<file path="src/rtl/ser2par_stream_pkg.sv">
// ser2par_stream_pkg: shared FSM state type and helpers for ser2par_stream.
//   state_t : ST_DATA collects word bits, ST_PAR takes the trailing parity bit
//   clog2   : counter/pointer width helper
//   par_ok  : even-parity check of a word plus its parity bit
package ser2par_stream_pkg;

   typedef enum logic {ST_DATA, ST_PAR} state_t;

   function automatic int clog2(input int v);
      int r;
      r = 0;
      for (int i = 0; i < 31; i++)
         if ((1 << i) < v) r = i + 1;
      return r;
   endfunction

   // 1 when word bits and parity bit together hold an even number of ones
   function automatic logic par_ok(input logic [63:0] w, input logic p);
      return ~^{w, p};
   endfunction

endpackage

</file>
<file path="src/rtl/ser2par_fifo.sv">
// ser2par_fifo: synchronous first-word-fall-through FIFO.
//   clk, rst_n      : clock, synchronous active-low reset
//   push, din       : write request and data (refused when full unless popping)
//   pop             : read request (ignored when empty)
//   dout            : head word, forced to 0 while empty
//   full, empty     : occupancy flags
module ser2par_fifo
   import ser2par_stream_pkg::*;
#(
   parameter int W     = 8,
   parameter int DEPTH = 2
) (
   input  logic         clk,
   input  logic         rst_n,
   input  logic         push,
   input  logic [W-1:0] din,
   input  logic         pop,
   output logic [W-1:0] dout,
   output logic         full,
   output logic         empty
);

   localparam int AW = clog2(DEPTH);

   logic [W-1:0] mem [DEPTH];
   logic [AW:0]  wr_ptr, rd_ptr;
   logic         do_pop, do_push;

   // extra pointer MSB distinguishes full from empty when the indices match
   assign empty   = wr_ptr == rd_ptr;
   assign full    = (wr_ptr[AW] != rd_ptr[AW]) && (wr_ptr[AW-1:0] == rd_ptr[AW-1:0]);
   assign do_pop  = pop && !empty;
   // a simultaneous pop frees the slot, so a push into a full FIFO still lands
   assign do_push = push && (!full || do_pop);
   assign dout    = empty ? '0 : mem[rd_ptr[AW-1:0]];

   always_ff @(posedge clk) begin
      if (!rst_n) begin
         wr_ptr <= '0;
         rd_ptr <= '0;
      end else begin
         if (do_push) wr_ptr <= wr_ptr + (AW+1)'(1);
         if (do_pop)  rd_ptr <= rd_ptr + (AW+1)'(1);
      end
   end

   always_ff @(posedge clk)
      if (do_push) mem[wr_ptr[AW-1:0]] <= din;

endmodule

</file>
<file path="src/rtl/ser2par_stream.sv">
// ser2par_stream: serial-to-parallel converter with SOF realignment and an
// output FIFO with valid/ready handshake.
//   clk, rst_n        : clock, synchronous active-low reset
//   din, din_vld, sof : serial bit, bit qualifier, start-of-frame (qualified)
//   dout, dout_vld    : head-of-FIFO word and its valid
//   dout_rdy          : consumer accepts the head word
//   ovf               : one-cycle pulse when a completed word hits a full FIFO
//   par_err           : one-cycle pulse on a bad parity bit (parity build only)
// Define SER2PAR_STREAM_PARITY_EN to expect one even-parity bit after each word.
module ser2par_stream
   import ser2par_stream_pkg::*;
#(
   parameter int WIDTH     = 8,
   parameter bit MSB_FIRST = 1,
   parameter int OUT_DEPTH = 2
) (
   input  logic             clk,
   input  logic             rst_n,
   input  logic             din,
   input  logic             din_vld,
   input  logic             sof,
   output logic [WIDTH-1:0] dout,
   output logic             dout_vld,
   input  logic             dout_rdy,
   output logic             ovf
`ifdef SER2PAR_STREAM_PARITY_EN
   ,
   output logic             par_err
`endif
);

   localparam int              CW   = clog2(WIDTH);
   localparam logic [CW-1:0]   LAST = CW'(WIDTH - 1);

   logic [WIDTH-1:0] shreg, shreg_nx, push_word;
   logic [CW-1:0]    cnt, cnt_nx;
   logic             push, full, empty, ovf_nx;
`ifdef SER2PAR_STREAM_PARITY_EN
   state_t           state, state_nx;
   logic             perr_nx;
`endif

   always_comb begin
      shreg_nx  = MSB_FIRST ? {shreg[WIDTH-2:0], din} : {din, shreg[WIDTH-1:1]};
      cnt_nx    = cnt;
      push      = 1'b0;
`ifdef SER2PAR_STREAM_PARITY_EN
      // on the parity bit the register already holds the complete word
      push_word = shreg;
      state_nx  = state;
      perr_nx   = 1'b0;
      if (din_vld) begin
         if (sof) begin
            state_nx = ST_DATA;
            cnt_nx   = CW'(1);
         end else if (state == ST_PAR) begin
            state_nx = ST_DATA;
            cnt_nx   = '0;
            push     = par_ok(64'(shreg), din);
            perr_nx  = !push;
         end else if (cnt == LAST) begin
            state_nx = ST_PAR;
            cnt_nx   = '0;
         end else begin
            cnt_nx = cnt + CW'(1);
         end
      end
`else
      push_word = shreg_nx;
      if (din_vld) begin
         push   = !sof && cnt == LAST;
         cnt_nx = sof ? CW'(1) : push ? '0 : cnt + CW'(1);
      end
`endif
      // a pop in the same cycle makes room, so only a stalled consumer drops words
      ovf_nx = push && full && !dout_rdy;
   end

   always_ff @(posedge clk) begin
      if (!rst_n) begin
         shreg   <= '0;
         cnt     <= '0;
         ovf     <= 1'b0;
`ifdef SER2PAR_STREAM_PARITY_EN
         state   <= ST_DATA;
         par_err <= 1'b0;
`endif
      end else begin
         if (din_vld) shreg <= shreg_nx;
         cnt     <= cnt_nx;
         ovf     <= ovf_nx;
`ifdef SER2PAR_STREAM_PARITY_EN
         state   <= state_nx;
         par_err <= perr_nx;
`endif
      end
   end

   ser2par_fifo #(.W(WIDTH), .DEPTH(OUT_DEPTH)) u_fifo (
      .clk   (clk),
      .rst_n (rst_n),
      .push  (push),
      .din   (push_word),
      .pop   (dout_rdy),
      .dout  (dout),
      .full  (full),
      .empty (empty)
   );

   assign dout_vld = !empty;

endmodule
</file>
<file path="config.mk">
export PLATFORM = ihp-sg13g2
export DESIGN_NAME = ser2par_stream
export DESIGN_NICKNAME = d
export VERILOG_FILES = /design/src/rtl/ser2par_stream_pkg.sv /design/src/rtl/ser2par_fifo.sv /design/src/rtl/ser2par_stream.sv
export SDC_FILE = /design/constraint.sdc
export NUM_CORES = 1
export LEC_CHECK = 0
export ABC_CLOCK_PERIOD_IN_PS = 1200
export BUFFER_PORTS_ARGS = -buffer_cell sg13g2_buf_4
export CELL_PAD_IN_SITES_DETAIL_PLACEMENT = 1
export CELL_PAD_IN_SITES_GLOBAL_PLACEMENT = 2
export CORE_ASPECT_RATIO = 1.1
export CORE_MARGIN = 18
export CORE_UTILIZATION = 36
export DETAILED_ROUTE_END_ITERATION = 12
export PLACE_DENSITY_LB_ADDON = 0.1
export SYNTH_ARGS = -nofsm -noshare
export SYNTH_HDL_FRONTEND = slang
export SYNTH_SLANG_ARGS = --single-unit
</file>
<file path="constraint.sdc">
create_clock -name clk -period 1.2 [get_ports clk]
set_clock_uncertainty 0.2 [all_clocks]
set_input_delay 0.24 -clock clk [delete_from_list [all_inputs] [get_ports clk]]
set_output_delay 0.24 -clock clk [all_outputs]
set_load 0.005 [all_outputs]
</file>
==> metrics.csv, run 1 <==
stage,metric,value,unit
outcome,status,"complete, but fails checks",
outcome,violations in the final reports,negative setup slack,
pwr,net switching power figure,287,uW
final_layout,Area Growth Syn to Fin,34.7,%
clock_tree,clock root buffer,sg13g2_buf_4,
timing,Final min period,1.33,ns
synth,count of synthesis-stage warnings from yosys,1,
die,FP Rows,23,
die,number of placed I/O pins,16,
global_routing,first-pass GRT wire length,8030,um
global_routing,maximum number of pins on one net before global-route repair,9,
clock_tree,number of buffers between clock root and the deepest sink,2,
die,initial cell density of the core,37.8,%
place,Post-DP HPWL,3510,um
clock_tree,Worst-Skew Late Latency,0.22,ns
clock_tree,total number of H-tree levels,3,
routing,Routed Metal3 length,1810,um
critical_path,category of the critical setup timing path,flop to output port,
place,final weighted congestion in routability-driven placement,0.438,
final_layout,filler cell count in the final layout,476,
routing,router iterations before antenna repair,6,
routing,length of routed wiring on Metal2,2920,um
critical_path,cell count of the worst reg-to-reg path,6,
global_routing,overall fraction of global-route tracks in use,5.03,%
critical_path,RR Endpoint,u_fifo.mem[1][3],
routing,number of vias in the routed layout,1119,
clock_tree,clock sinks,32,
flow_run,max-cap violation count,0,
routing,starting DRC count in detailed routing,49,
final_layout,fraction of final layout cells with drive strength greater than 1,21.4,%
place,port bufs,15,
routing,Metal4 routed wirelength,21,um
routing,number of nets with antenna violations after detailed routing,0,
pwr,Logic pwr share,2.7,%
die,die area,15000,um^2
timing,achievable clock frequency,751,MHz
final_layout,"most common cell after layout, fill and taps aside",sg13g2_tiehi,
synth,Seq cells post-synth,32,
critical_path,Worst setup startpoint,u_fifo.rd_ptr[1],
timing,sum of negative setup slack,-2.15,ns
die,floorplan core area,7140,um^2
global_routing,via count of the first global-routing pass,1292,
clock_tree,cts bufs inserted,9,
timing,share of the clock period used by the worst path,111,%
worst_hold_path,Tightest Hold Check Type,primary input to flop,
pwr,power share of the sequential group,71.5,%
pwr,part of the total power dissipated in the clock network,25.8,%
synth,synth unique cells,23,
routing,Avg WL per Cell,21.6,um
timing,final setup violating endpoints,26,
critical_path,Worst Setup EP,dout[1],
routing,Detailed Route WL,4750,um
critical_path,CP Capture Type,output port,
pwr,worst ir drop on vdd,4240,uV
critical_path,worst-case register-to-register setup slack,-0.07,ns
timing,number of max-fanout violations in the final report,0,
routing,number of DRC violations after detailed routing,0,
global_routing,total congestion overflow,0,
clock_tree,"Clk pin slew, worst setup/hold paths",0.04,ns
critical_path,startpoint of the lowest-slack register-to-register path,u_fifo.wr_ptr[0],
die,count of inserted tapcells,0,
synth,flip-flop cell with the highest count after synthesis,sg13g2_dfrbpq_1,
final_layout,ant diodes,0,
pwr,internal power,1.75,mW
synth,fraction of the yosys area taken by sequential cells,58.2,%
timing,slack of the critical path,-0.132,ns
critical_path,required time at the endpoint of the critical path,0.76,ns
clock_tree,clock tree from TritonCTS,built,
critical_path,CP Data Arrival Time,0.89,ns
synth,Synth Area per Inst,19.5,um^2
timing,Final Hold Viols,0,
timing,slew at the pin closest to its max-slew limit,0.173,ns
critical_path,critical path launch point type,flop,
timing,final-report max-slew violation count,0,
die,height of the die,127,um
final_layout,"leading cell types in the layout, fill and taps excluded","32 x sg13g2_tiehi, 27 x sg13g2_dfrbpq_1, 25 x sg13g2_buf_1, 18 x sg13g2_a21oi_1",
final_layout,fraction of the core area covered by cells at the end of the flow,50.9,%
routing,average vias per placed instance,5.09,
pwr,proportion of total power due to net switching,14.1,%
pwr,static leakage,221,nW
synth,cell area after synthesis,2690,um^2
timing,RSZ-0062 raised after global routing,yes,
timing,worst slew slack as a fraction of its limit,93.1,%
synth,instance count of the mapped netlist,138,
pwr,power density relative to cell area,561,nW/um^2
final_layout,net count of the finished layout,228,
critical_path,CP max FO,8,
die,die extent in x,118,um
global_routing,initial antenna violation count,0,
==> metrics by stage <==
stage               area [um^2]  total power [mW]  hold slack [ns]  worst slack, ns  instances
floorplan                  2950              1.50           0.0912          -0.0699        169
detailed placement         3270              1.52            0.110           -0.196        199
global route               3630              2.11           0.0766           -0.212        220
global placement           3270              1.52            0.107           -0.143        199
finish                     3630              2.04           0.0815           -0.132        220
CTS                        3610              2.05           0.0113           -0.140        220
==> final cells by class <==
type	count	area, um^2	area share (%)
Inverter	5	27.2	0.750
Sequential cell	32	1580	43.4
Timing Repair Buffer	48	601	16.5
Multi-Input combinational cell	94	1060	29.3
Tie cell	32	232	6.40
Clock buffer	9	131	3.60
==> worst min path at each step <==
stage	startpoint	to	slack (ns)	depth (start not counted)
after floorplan	shreg[4]	shreg[5]	0.09	2
after global placement	u_fifo.mem[0][4]	u_fifo.mem[0][4]	0.11	1
after detailed placement	u_fifo.mem[0][1]	u_fifo.mem[0][1]	0.11	1
after CTS	din	u_fifo.mem[1][0]	0.01	2
after global routing	rst_n	u_fifo.wr_ptr[1]	0.08	3
final	rst_n	u_fifo.rd_ptr[1]	0.08	3
==> power by group through the flow <==
stage	registers, mW	clock network (mW)	logic [mW]
floorplan	1.47	0	0.0356
global route	1.45	0.596	0.0640
detailed placement	1.47	0	0.0505
global placement	1.47	0	0.0485
finish	1.45	0.525	0.0559
CTS	1.45	0.542	0.0525
==> flip-flops by register name, summed over array words and instances (netlist names), named ones only <==
register	flops
cnt	3
shreg	7
u_fifo.mem	16
u_fifo.rd_ptr	2
ovf	1
u_fifo.wr_ptr	2
==> synth_stat cells (2+ instances only) <==
cell type | n | share of area, %
sg13g2_dfrbpq_1 | 32 | 58
sg13g2_a21oi_1 | 19 | 6.4
sg13g2_mux2_1 | 17 | 11
sg13g2_nor2_1 | 15 | 4.0
sg13g2_nor2b_1 | 8 | 2.7
sg13g2_nand2_1 | 7 | 1.9
sg13g2_nand2b_1 | 7 | 2.4
sg13g2_inv_1 | 5 | 1.0
sg13g2_o21ai_1 | 4 | 1.3
sg13g2_or3_1 | 4 | 1.9
sg13g2_buf_1 | 3 | 0.81
sg13g2_and2_1 | 2 | 0.67
sg13g2_buf_4 | 2 | 1.1
sg13g2_nor3_1 | 2 | 0.67
sg13g2_xnor2_1 | 2 | 1.1
sg13g2_xor2_1 | 2 | 1.1
==> logic make-up (layout without fill, tap and decap cells) <==
kind of cell | count (synthesis) | in the layout | share of synthesized area [%]
AO/OA/AOI/OAI | 25 | 25 | 8.75
XOR/XNOR | 4 | 4 | 2.15
buffers and inverters | 11 | 62 | 3.77
flip-flops | 32 | 32 | 58.2
multiplexers | 17 | 17 | 11.4
other | 1 | 32 | 0.269
AND/OR/NAND/NOR | 48 | 48 | 15.4
==> metal layers <==
layer	track usage (%)	vias to the layer above	part of all wire, %
Metal1	-	631	-
Metal3	6.69	8	38
Metal2	14.5	480	62
Metal4	0	0	0.44
Metal5	0	-	0
==> critical path, stage by stage (launching register included) <==
cell and delay, ns:
sg13g2_dfrbpq_2 0.19, sg13g2_xor2_1 0.14, sg13g2_nor2_2 0.08, sg13g2_buf_8 0.10, sg13g2_nor2_2 0.07, sg13g2_buf_8 0.08
==> repair_timing <==
action / 4_1_cts / 5_1_grt
resized for setup: 23 / 4
pin swaps: 16 / 9
hold endpoints to repair: 0 / 1
hold buffers: 0 / 1
endpoints found under the setup margin: 26 / 30
setup buffers: 13 / 3
Power figures use the tool's default switching activity.
==> run 2: changes to the inputs <==
==> constraint.sdc (replaced) <==
create_clock -name clk -period 1.2 [get_ports clk]
set_clock_uncertainty 0.2 [all_clocks]
set_input_delay 0.12 -clock clk [delete_from_list [all_inputs] [get_ports clk]]
set_output_delay 0.12 -clock clk [all_outputs]
set_load 0.005 [all_outputs]
==> metrics.csv, run 2 (synthesis gave the netlist of run 1 again) <==
stage,metric,value,unit,change
die,die area,15000,um^2,unchanged
clock_tree,cts bufs inserted,9,,unchanged
routing,number of DRC violations after detailed routing,0,,unchanged
final_layout,"flip-flop count of the largest register, all copies and words added",16,,unchanged
timing,slew at the pin closest to its max-slew limit,0.173,ns,about the same
routing,Routed Metal3 length,1880,um,was 1810 um
timing,Hold Worst Slack,-0.0498,ns,was 0.0815 ns
global_routing,overall fraction of global-route tracks in use,5.17,%,was 5.03%
critical_path,Crit path largest cell delay,0.20,ns,was 0.19 ns
global_routing,first-pass GRT wire length,8270,um,was 8030 um
timing,worst slew slack as a fraction of its limit,93.1,%,about the same
final_layout,fraction of final layout cells with drive strength greater than 1,22.7,%,was 21.4%
outcome,status,"complete, but fails checks",,unchanged
clock_tree,Worst-Skew Late Latency,0.23,ns,was 0.22 ns
critical_path,CP bufs+invs,3,,was 2
timing,achievable clock frequency,763,MHz,was 751 MHz
clock_tree,total number of H-tree levels,3,,unchanged
timing,number of max-fanout violations in the final report,0,,unchanged
clock_tree,clock tree from TritonCTS,built,,unchanged
clock_tree,"Clk pin slew, worst setup/hold paths",0.04,ns,about the same
final_layout,net count of the finished layout,237,,was 228
worst_hold_path,Tightest Hold Check Type,primary input to flop,,unchanged
routing,number of vias in the routed layout,1182,,was 1119
place,Post-DP HPWL,3420,um,was 3510 um
place,final weighted congestion in routability-driven placement,0.449,,was 0.438
clock_tree,number of buffers between clock root and the deepest sink,2,,unchanged
timing,final setup violating endpoints,29,,was 26
die,die extent in x,118,um,unchanged
outcome,violations in the final reports,"negative hold slack, negative setup slack",,was negative setup slack
flow_run,max-cap violation count,0,,unchanged
clock_tree,clock sinks,32,,unchanged
critical_path,Critical Path Slowest Stage Cell,sg13g2_dfrbpq_2,,unchanged
final_layout,Area Growth Syn to Fin,39.5,%,was 34.7%
routing,length of routed wiring on Metal2,3110,um,was 2920 um
place,dpl cell area,3280,um^2,was 3270 um^2
routing,uppermost metal layer occupied by signal nets,Metal4,,unchanged
routing,average vias per placed instance,5.16,,was 5.09
pwr,Total Power,2.04,mW,about the same
timing,Final Hold Viols,1,,was 0
final_layout,fin cells,229,,was 220
pwr,worst ir drop on vdd,2900,uV,was 4240 uV
global_routing,maximum number of pins on one net before global-route repair,9,,unchanged
routing,Metal4 routed wirelength,37,um,was 21 um
global_routing,via count of the first global-routing pass,1303,,was 1292
critical_path,CP Capture Type,output port,,unchanged
clock_tree,clock root buffer,sg13g2_buf_4,,unchanged
final_layout,"most common cell after layout, fill and taps aside",sg13g2_tiehi,,unchanged
critical_path,required time at the endpoint of the critical path,0.88,ns,was 0.76 ns
timing,Final min period,1.31,ns,was 1.33 ns
place,Cell Count Post-Placement,199,,unchanged
routing,number of nets with antenna violations after detailed routing,0,,unchanged
timing,slack of the critical path,-0.111,ns,was -0.132 ns
die,initial cell density of the core,37.8,%,unchanged
clock_tree,post-cts hold buffer count,3,,was 0
critical_path,CP Data Arrival Time,0.99,ns,was 0.89 ns
global_routing,initial antenna violation count,0,,unchanged
routing,Detailed Route WL,5030,um,was 4750 um
critical_path,CP max FO,8,,unchanged
critical_path,depth of the critical timing path with buffers and inverters included,6,,was 5
timing,RSZ-0062 raised after global routing,yes,,unchanged
routing,starting DRC count in detailed routing,44,,was 49
critical_path,Crit path max-delay family,buffers and inverters,,was flip-flops
pwr,static leakage,216,nW,was 221 nW
routing,Avg WL per Cell,22.0,um,was 21.6 um
die,floorplan core area,7140,um^2,unchanged
timing,share of the clock period used by the worst path,109,%,was 111%
worst_hold_path,WHS Path Cells,3,,unchanged
final_layout,"leading cell types in the layout, fill and taps excluded","32 x sg13g2_tiehi, 29 x sg13g2_buf_1, 28 x sg13g2_dfrbpq_1, 19 x sg13g2_buf_4, 18 x sg13g2_a21oi_1",,"was 32 x sg13g2_tiehi, 27 x sg13g2_dfrbpq_1, 25 x sg13g2_buf_1, 18 x sg13g2_a21oi_1"
final_layout,ant diodes,0,,unchanged
timing,final-report max-slew violation count,0,,unchanged
final_layout,fin area,3760,um^2,was 3630 um^2
critical_path,Most common cell on crit path,sg13g2_buf_8,,
die,height of the die,127,um,unchanged
die,count of inserted tapcells,0,,unchanged
critical_path,critical path launch point type,flop,,unchanged
global_routing,total congestion overflow,0,,unchanged
routing,router iterations before antenna repair,4,,was 6
place,setup slack at placement,-0.0378,ns,was -0.196 ns
die,FP Rows,23,,unchanged
critical_path,category of the critical setup timing path,flop to output port,,unchanged
die,number of placed I/O pins,16,,unchanged
final_layout,filler cell count in the final layout,465,,was 476
pwr,power density relative to cell area,543,nW/um^2,was 561 nW/um^2
place,port bufs,15,,unchanged
critical_path,cell count of the worst reg-to-reg path,6,,unchanged
critical_path,cells traversed along the worst timing path,"buf_8, xor2_1, nor2_2, buf_8, nor2_2, buf_8",,"was xor2_1, nor2_2, buf_8, nor2_2, buf_8"
run 2: cell count changes in the layout (fill, tap and decap cells not counted), sizes merged:
cell,delta
buf,+7
dlygate4sd3,+2
run 2: path summary, 6_finish.rpt:
path                                       start                to  slack [ns]
worst max-delay path            u_fifo.wr_ptr[1]           dout[5]       -0.11
worst min-delay path                     din_vld            cnt[1]       -0.05
worst max register to register            cnt[0]  u_fifo.mem[1][6]       -0.06
worst min register to register  u_fifo.mem[0][7]  u_fifo.mem[0][7]        0.12
run 2: through the flow:
| stage | hold WS (ns) | setup TNS (ns) | utilization, % |
|---|---|---|---|
| detailed placement | 0.110 | -0.519 | 45.9 |
| global placement | 0.107 | -0.168 | 45.9 |
| floorplan | 0.0299 | 0 | - |
| global route | -0.0615 | -4.08 | 52.7 |
| finish | -0.0498 | -1.82 | 52.7 |
| CTS | -0.0444 | -1.22 | 52.1 |
run 2: layout make-up:
class	instances	area, um^2	share of cell area (%)
sequential	32	1570	41.9
multi-input combinational	94	1080	28.7
timing repair buffer	57	715	19.0
tie	32	232	6.18
clock buffer	9	131	3.48
inverter	5	27.2	0.724
run 2: what timing repair did:
action,in CTS,in global routing
endpoints found under the hold margin,8,1
endpoints found under the setup margin,26,31
setup buffers,16,6
pin swaps,13,7
resized for setup,25,6
run 2: worst register-to-register path: cells and delay by family, from the launching register on:
| kind | cells | stage delay (ns) |
|---|---|---|
| AND/OR/NAND/NOR | 3 | 0.36 |
| buffers and inverters | 2 | 0.25 |
| flip-flops | 1 | 0.19 |
| multiplexers | 1 | 0.14 |
run 2: report_power, final:
group	total, mW	internal, mW	switching, mW
clock network	0.524	0.274	0.251
registers	1.46	1.45	0.00380
logic	0.0615	0.0277	0.0338
total	2.04	1.75	0.288
run 2: routing by layer:
metal   vias to the layer above  track usage [%]
Metal3                       10             7.07
Metal2                      528             14.6
Metal5                        -                0
Metal1                      644                -
Metal4                        0                0
==> run 3: changes to the inputs <==
--- a/config.mk
+++ b/config.mk
@@ -5,13 +5,13 @@
 export SDC_FILE = /design/constraint.sdc
 export NUM_CORES = 1
 export LEC_CHECK = 0
-export ABC_CLOCK_PERIOD_IN_PS = 1200
+export ABC_CLOCK_PERIOD_IN_PS = 1550
 export BUFFER_PORTS_ARGS = -buffer_cell sg13g2_buf_4
 export CELL_PAD_IN_SITES_DETAIL_PLACEMENT = 1
 export CELL_PAD_IN_SITES_GLOBAL_PLACEMENT = 2
 export CORE_ASPECT_RATIO = 1.1
 export CORE_MARGIN = 18
-export CORE_UTILIZATION = 36
+export CORE_UTILIZATION = 42
 export DETAILED_ROUTE_END_ITERATION = 12
 export PLACE_DENSITY_LB_ADDON = 0.1
 export SYNTH_ARGS = -nofsm -noshare
==> constraint.sdc (replaced) <==
create_clock -name clk -period 1.55 [get_ports clk]
set_clock_uncertainty 0.2 [all_clocks]
set_input_delay 0.155 -clock clk [delete_from_list [all_inputs] [get_ports clk]]
set_output_delay 0.155 -clock clk [all_outputs]
set_load 0.005 [all_outputs]
==> metrics.csv, run 3 (synthesis gave the netlist of run 1 again) <==
stage,metric,value,unit,change
outcome,status,completed,,"was complete, but fails checks"
routing,router iterations before antenna repair,4,,unchanged
die,die area,13500,um^2,was 15000 um^2
timing,share of the clock period used by the worst path,94.2,%,
routing,average vias per placed instance,5.14,,was 5.16
global_routing,first-pass GRT wire length,6980,um,was 8270 um
place,final weighted congestion in routability-driven placement,0.454,,was 0.449
pwr,Total Power,1.57,mW,was 2.04 mW
timing,Final Hold Viols,0,,was 1
global_routing,initial antenna violation count,0,,unchanged
final_layout,Sequential cell area,1570,um^2,about the same
flow_run,max-cap violation count,0,,unchanged
die,height of the die,120,um,was 127 um
final_layout,filler cell count in the final layout,404,,was 465
place,dpl cell area,3130,um^2,was 3280 um^2
final_layout,Area Growth Syn to Fin,25.3,%,was 39.5%
timing,final-report max-slew violation count,0,,unchanged
routing,Avg WL per Cell,21.0,um,was 22.0 um
routing,number of nets with antenna violations after detailed routing,0,,unchanged
place,Post-DP HPWL,3290,um,was 3420 um
final_layout,net count of the finished layout,212,,was 237
pwr,worst ir drop on vdd,2530,uV,was 2900 uV
critical_path,cell count of the worst reg-to-reg path,5,,was 6
routing,number of vias in the routed layout,1048,,was 1182
final_layout,multi-input logic area,1020,um^2,was 1080 um^2
worst_hold_path,Tightest Hold Check Type,primary input to flop,,unchanged
final_layout,"leading cell types in the layout, fill and taps excluded","32 x sg13g2_dfrbpq_1, 32 x sg13g2_tiehi, 24 x sg13g2_buf_4, 19 x sg13g2_a21oi_1, 17 x sg13g2_mux2_1",,"was 32 x sg13g2_tiehi, 29 x sg13g2_buf_1, 28 x sg13g2_dfrbpq_1, 19 x sg13g2_buf_4, 18 x sg13g2_a21oi_1"
clock_tree,clock tree from TritonCTS,built,,unchanged
timing,worst slew slack as a fraction of its limit,91.4,%,was 93.1%
clock_tree,clock sinks,32,,unchanged
die,die extent in x,112,um,was 118 um
pwr,power density relative to cell area,464,nW/um^2,was 543 nW/um^2
global_routing,overall fraction of global-route tracks in use,4.91,%,was 5.17%
die,number of placed I/O pins,16,,unchanged
critical_path,CP Capture Type,flop,,was output port
place,port bufs,15,,unchanged
critical_path,required time at the endpoint of the critical path,1.45,ns,was 0.88 ns
critical_path,CP max FO,7,,was 8
final_layout,ant diodes,0,,unchanged
worst_hold_path,WHS Path Cells,4,,was 3
final_layout,"flip-flop count of the largest register, all copies and words added",16,,unchanged
timing,RSZ-0062 raised after global routing,no,,was yes
die,initial cell density of the core,44.8,%,was 37.8%
clock_tree,clock root buffer,sg13g2_buf_4,,unchanged
global_routing,maximum number of pins on one net before global-route repair,9,,unchanged
die,FP Rows,21,,was 23
routing,number of DRC violations after detailed routing,0,,unchanged
clock_tree,total number of H-tree levels,3,,unchanged
critical_path,CP Data Arrival Time,1.36,ns,was 0.99 ns
routing,starting DRC count in detailed routing,33,,was 44
die,floorplan core area,6020,um^2,was 7140 um^2
timing,sum of negative setup slack,0,ns,was -1.82 ns
clock_tree,cts bufs inserted,9,,unchanged
timing,Final min period,1.46,ns,
clock_tree,Worst-Skew Late Latency,0.21,ns,was 0.23 ns
timing,slew at the pin closest to its max-slew limit,0.215,ns,was 0.173 ns
timing,number of max-fanout violations in the final report,0,,unchanged
pwr,static leakage,159,nW,was 216 nW
final_layout,fin area,3380,um^2,was 3760 um^2
final_layout,fraction of final layout cells with drive strength greater than 1,12.7,%,was 22.7%
critical_path,category of the critical setup timing path,primary input to flop,,was flop to output port
die,count of inserted tapcells,0,,unchanged
clock_tree,number of buffers between clock root and the deepest sink,2,,unchanged
critical_path,worst-case register-to-register setup slack,0.11,ns,was -0.06 ns
global_routing,via count of the first global-routing pass,1116,,was 1303
timing,final setup violating endpoints,0,,was 29
global_routing,total congestion overflow,0,,unchanged
timing,achievable clock frequency,685,MHz,
routing,Detailed Route WL,4290,um,was 5030 um
clock_tree,"Clk pin slew, worst setup/hold paths",0.04,ns,about the same
timing,Hold Worst Slack,0.0522,ns,was -0.0498 ns
critical_path,critical path launch point type,primary input,,was flop
==> run 3: cell type report <==
type	instances	area share, %
clock buffer	9	3.87
multi-input combinational	94	30.3
tie	32	6.88
timing repair buffer	32	11.8
sequential	32	46.4
inverter	5	0.806
==> run 3: report_power, final <==
group	switching, mW	total, mW	internal [mW]
Clock	0.183	0.395	0.212
Sequential	0.00360	1.13	1.12
Combinational	0.0238	0.0463	0.0225
==> run 3: critical path, cell delays in order <==
cell and delay [ns]:
sg13g2_dlygate4sd3_1 0.35, sg13g2_buf_4 0.09, sg13g2_inv_1 0.09, sg13g2_buf_1 0.15, sg13g2_a221oi_1 0.11, sg13g2_dlygate4sd3_1 0.41
==> run 3: final timing paths <==
kind | startpoint | end
hold / removal | din_vld | shreg[2]
setup reg to reg | u_fifo.wr_ptr[0] | u_fifo.mem[1][0]
setup / recovery | rst_n | cnt[1]
hold reg to reg | u_fifo.mem[0][6] | u_fifo.mem[0][6]
==> run 3: metrics by stage <==
stage	util, %	worst slack [ns]	cells
detailed placement	52.0	0.125	187
CTS	55.8	0.00348	202
global route	56.1	0.0139	204
global placement	52.0	0.168	187
floorplan	-	0.362	169
finish	56.1	0.0898	204
==> run 3: metal layers <==
layer   vias to the layer above  global-route usage, %  wire length (um)
Metal3                       17                   7.01              1760
Metal2                      441                   13.4              2440
Metal1                      590                      -                 -
Metal4                        0                      0                87
Metal5                        -                      0                 0
==> run 3: what timing repair did <==
| item | 4_1_cts | 5_1_grt |
|---|---|---|
| hold endpoints to repair | 13 | 0 |
| setup buffers | 0 | 2 |
| hold buffers | 6 | 0 |
| endpoints found under the setup margin | 0 | 5 |
| gates resized for setup | 0 | 1 |
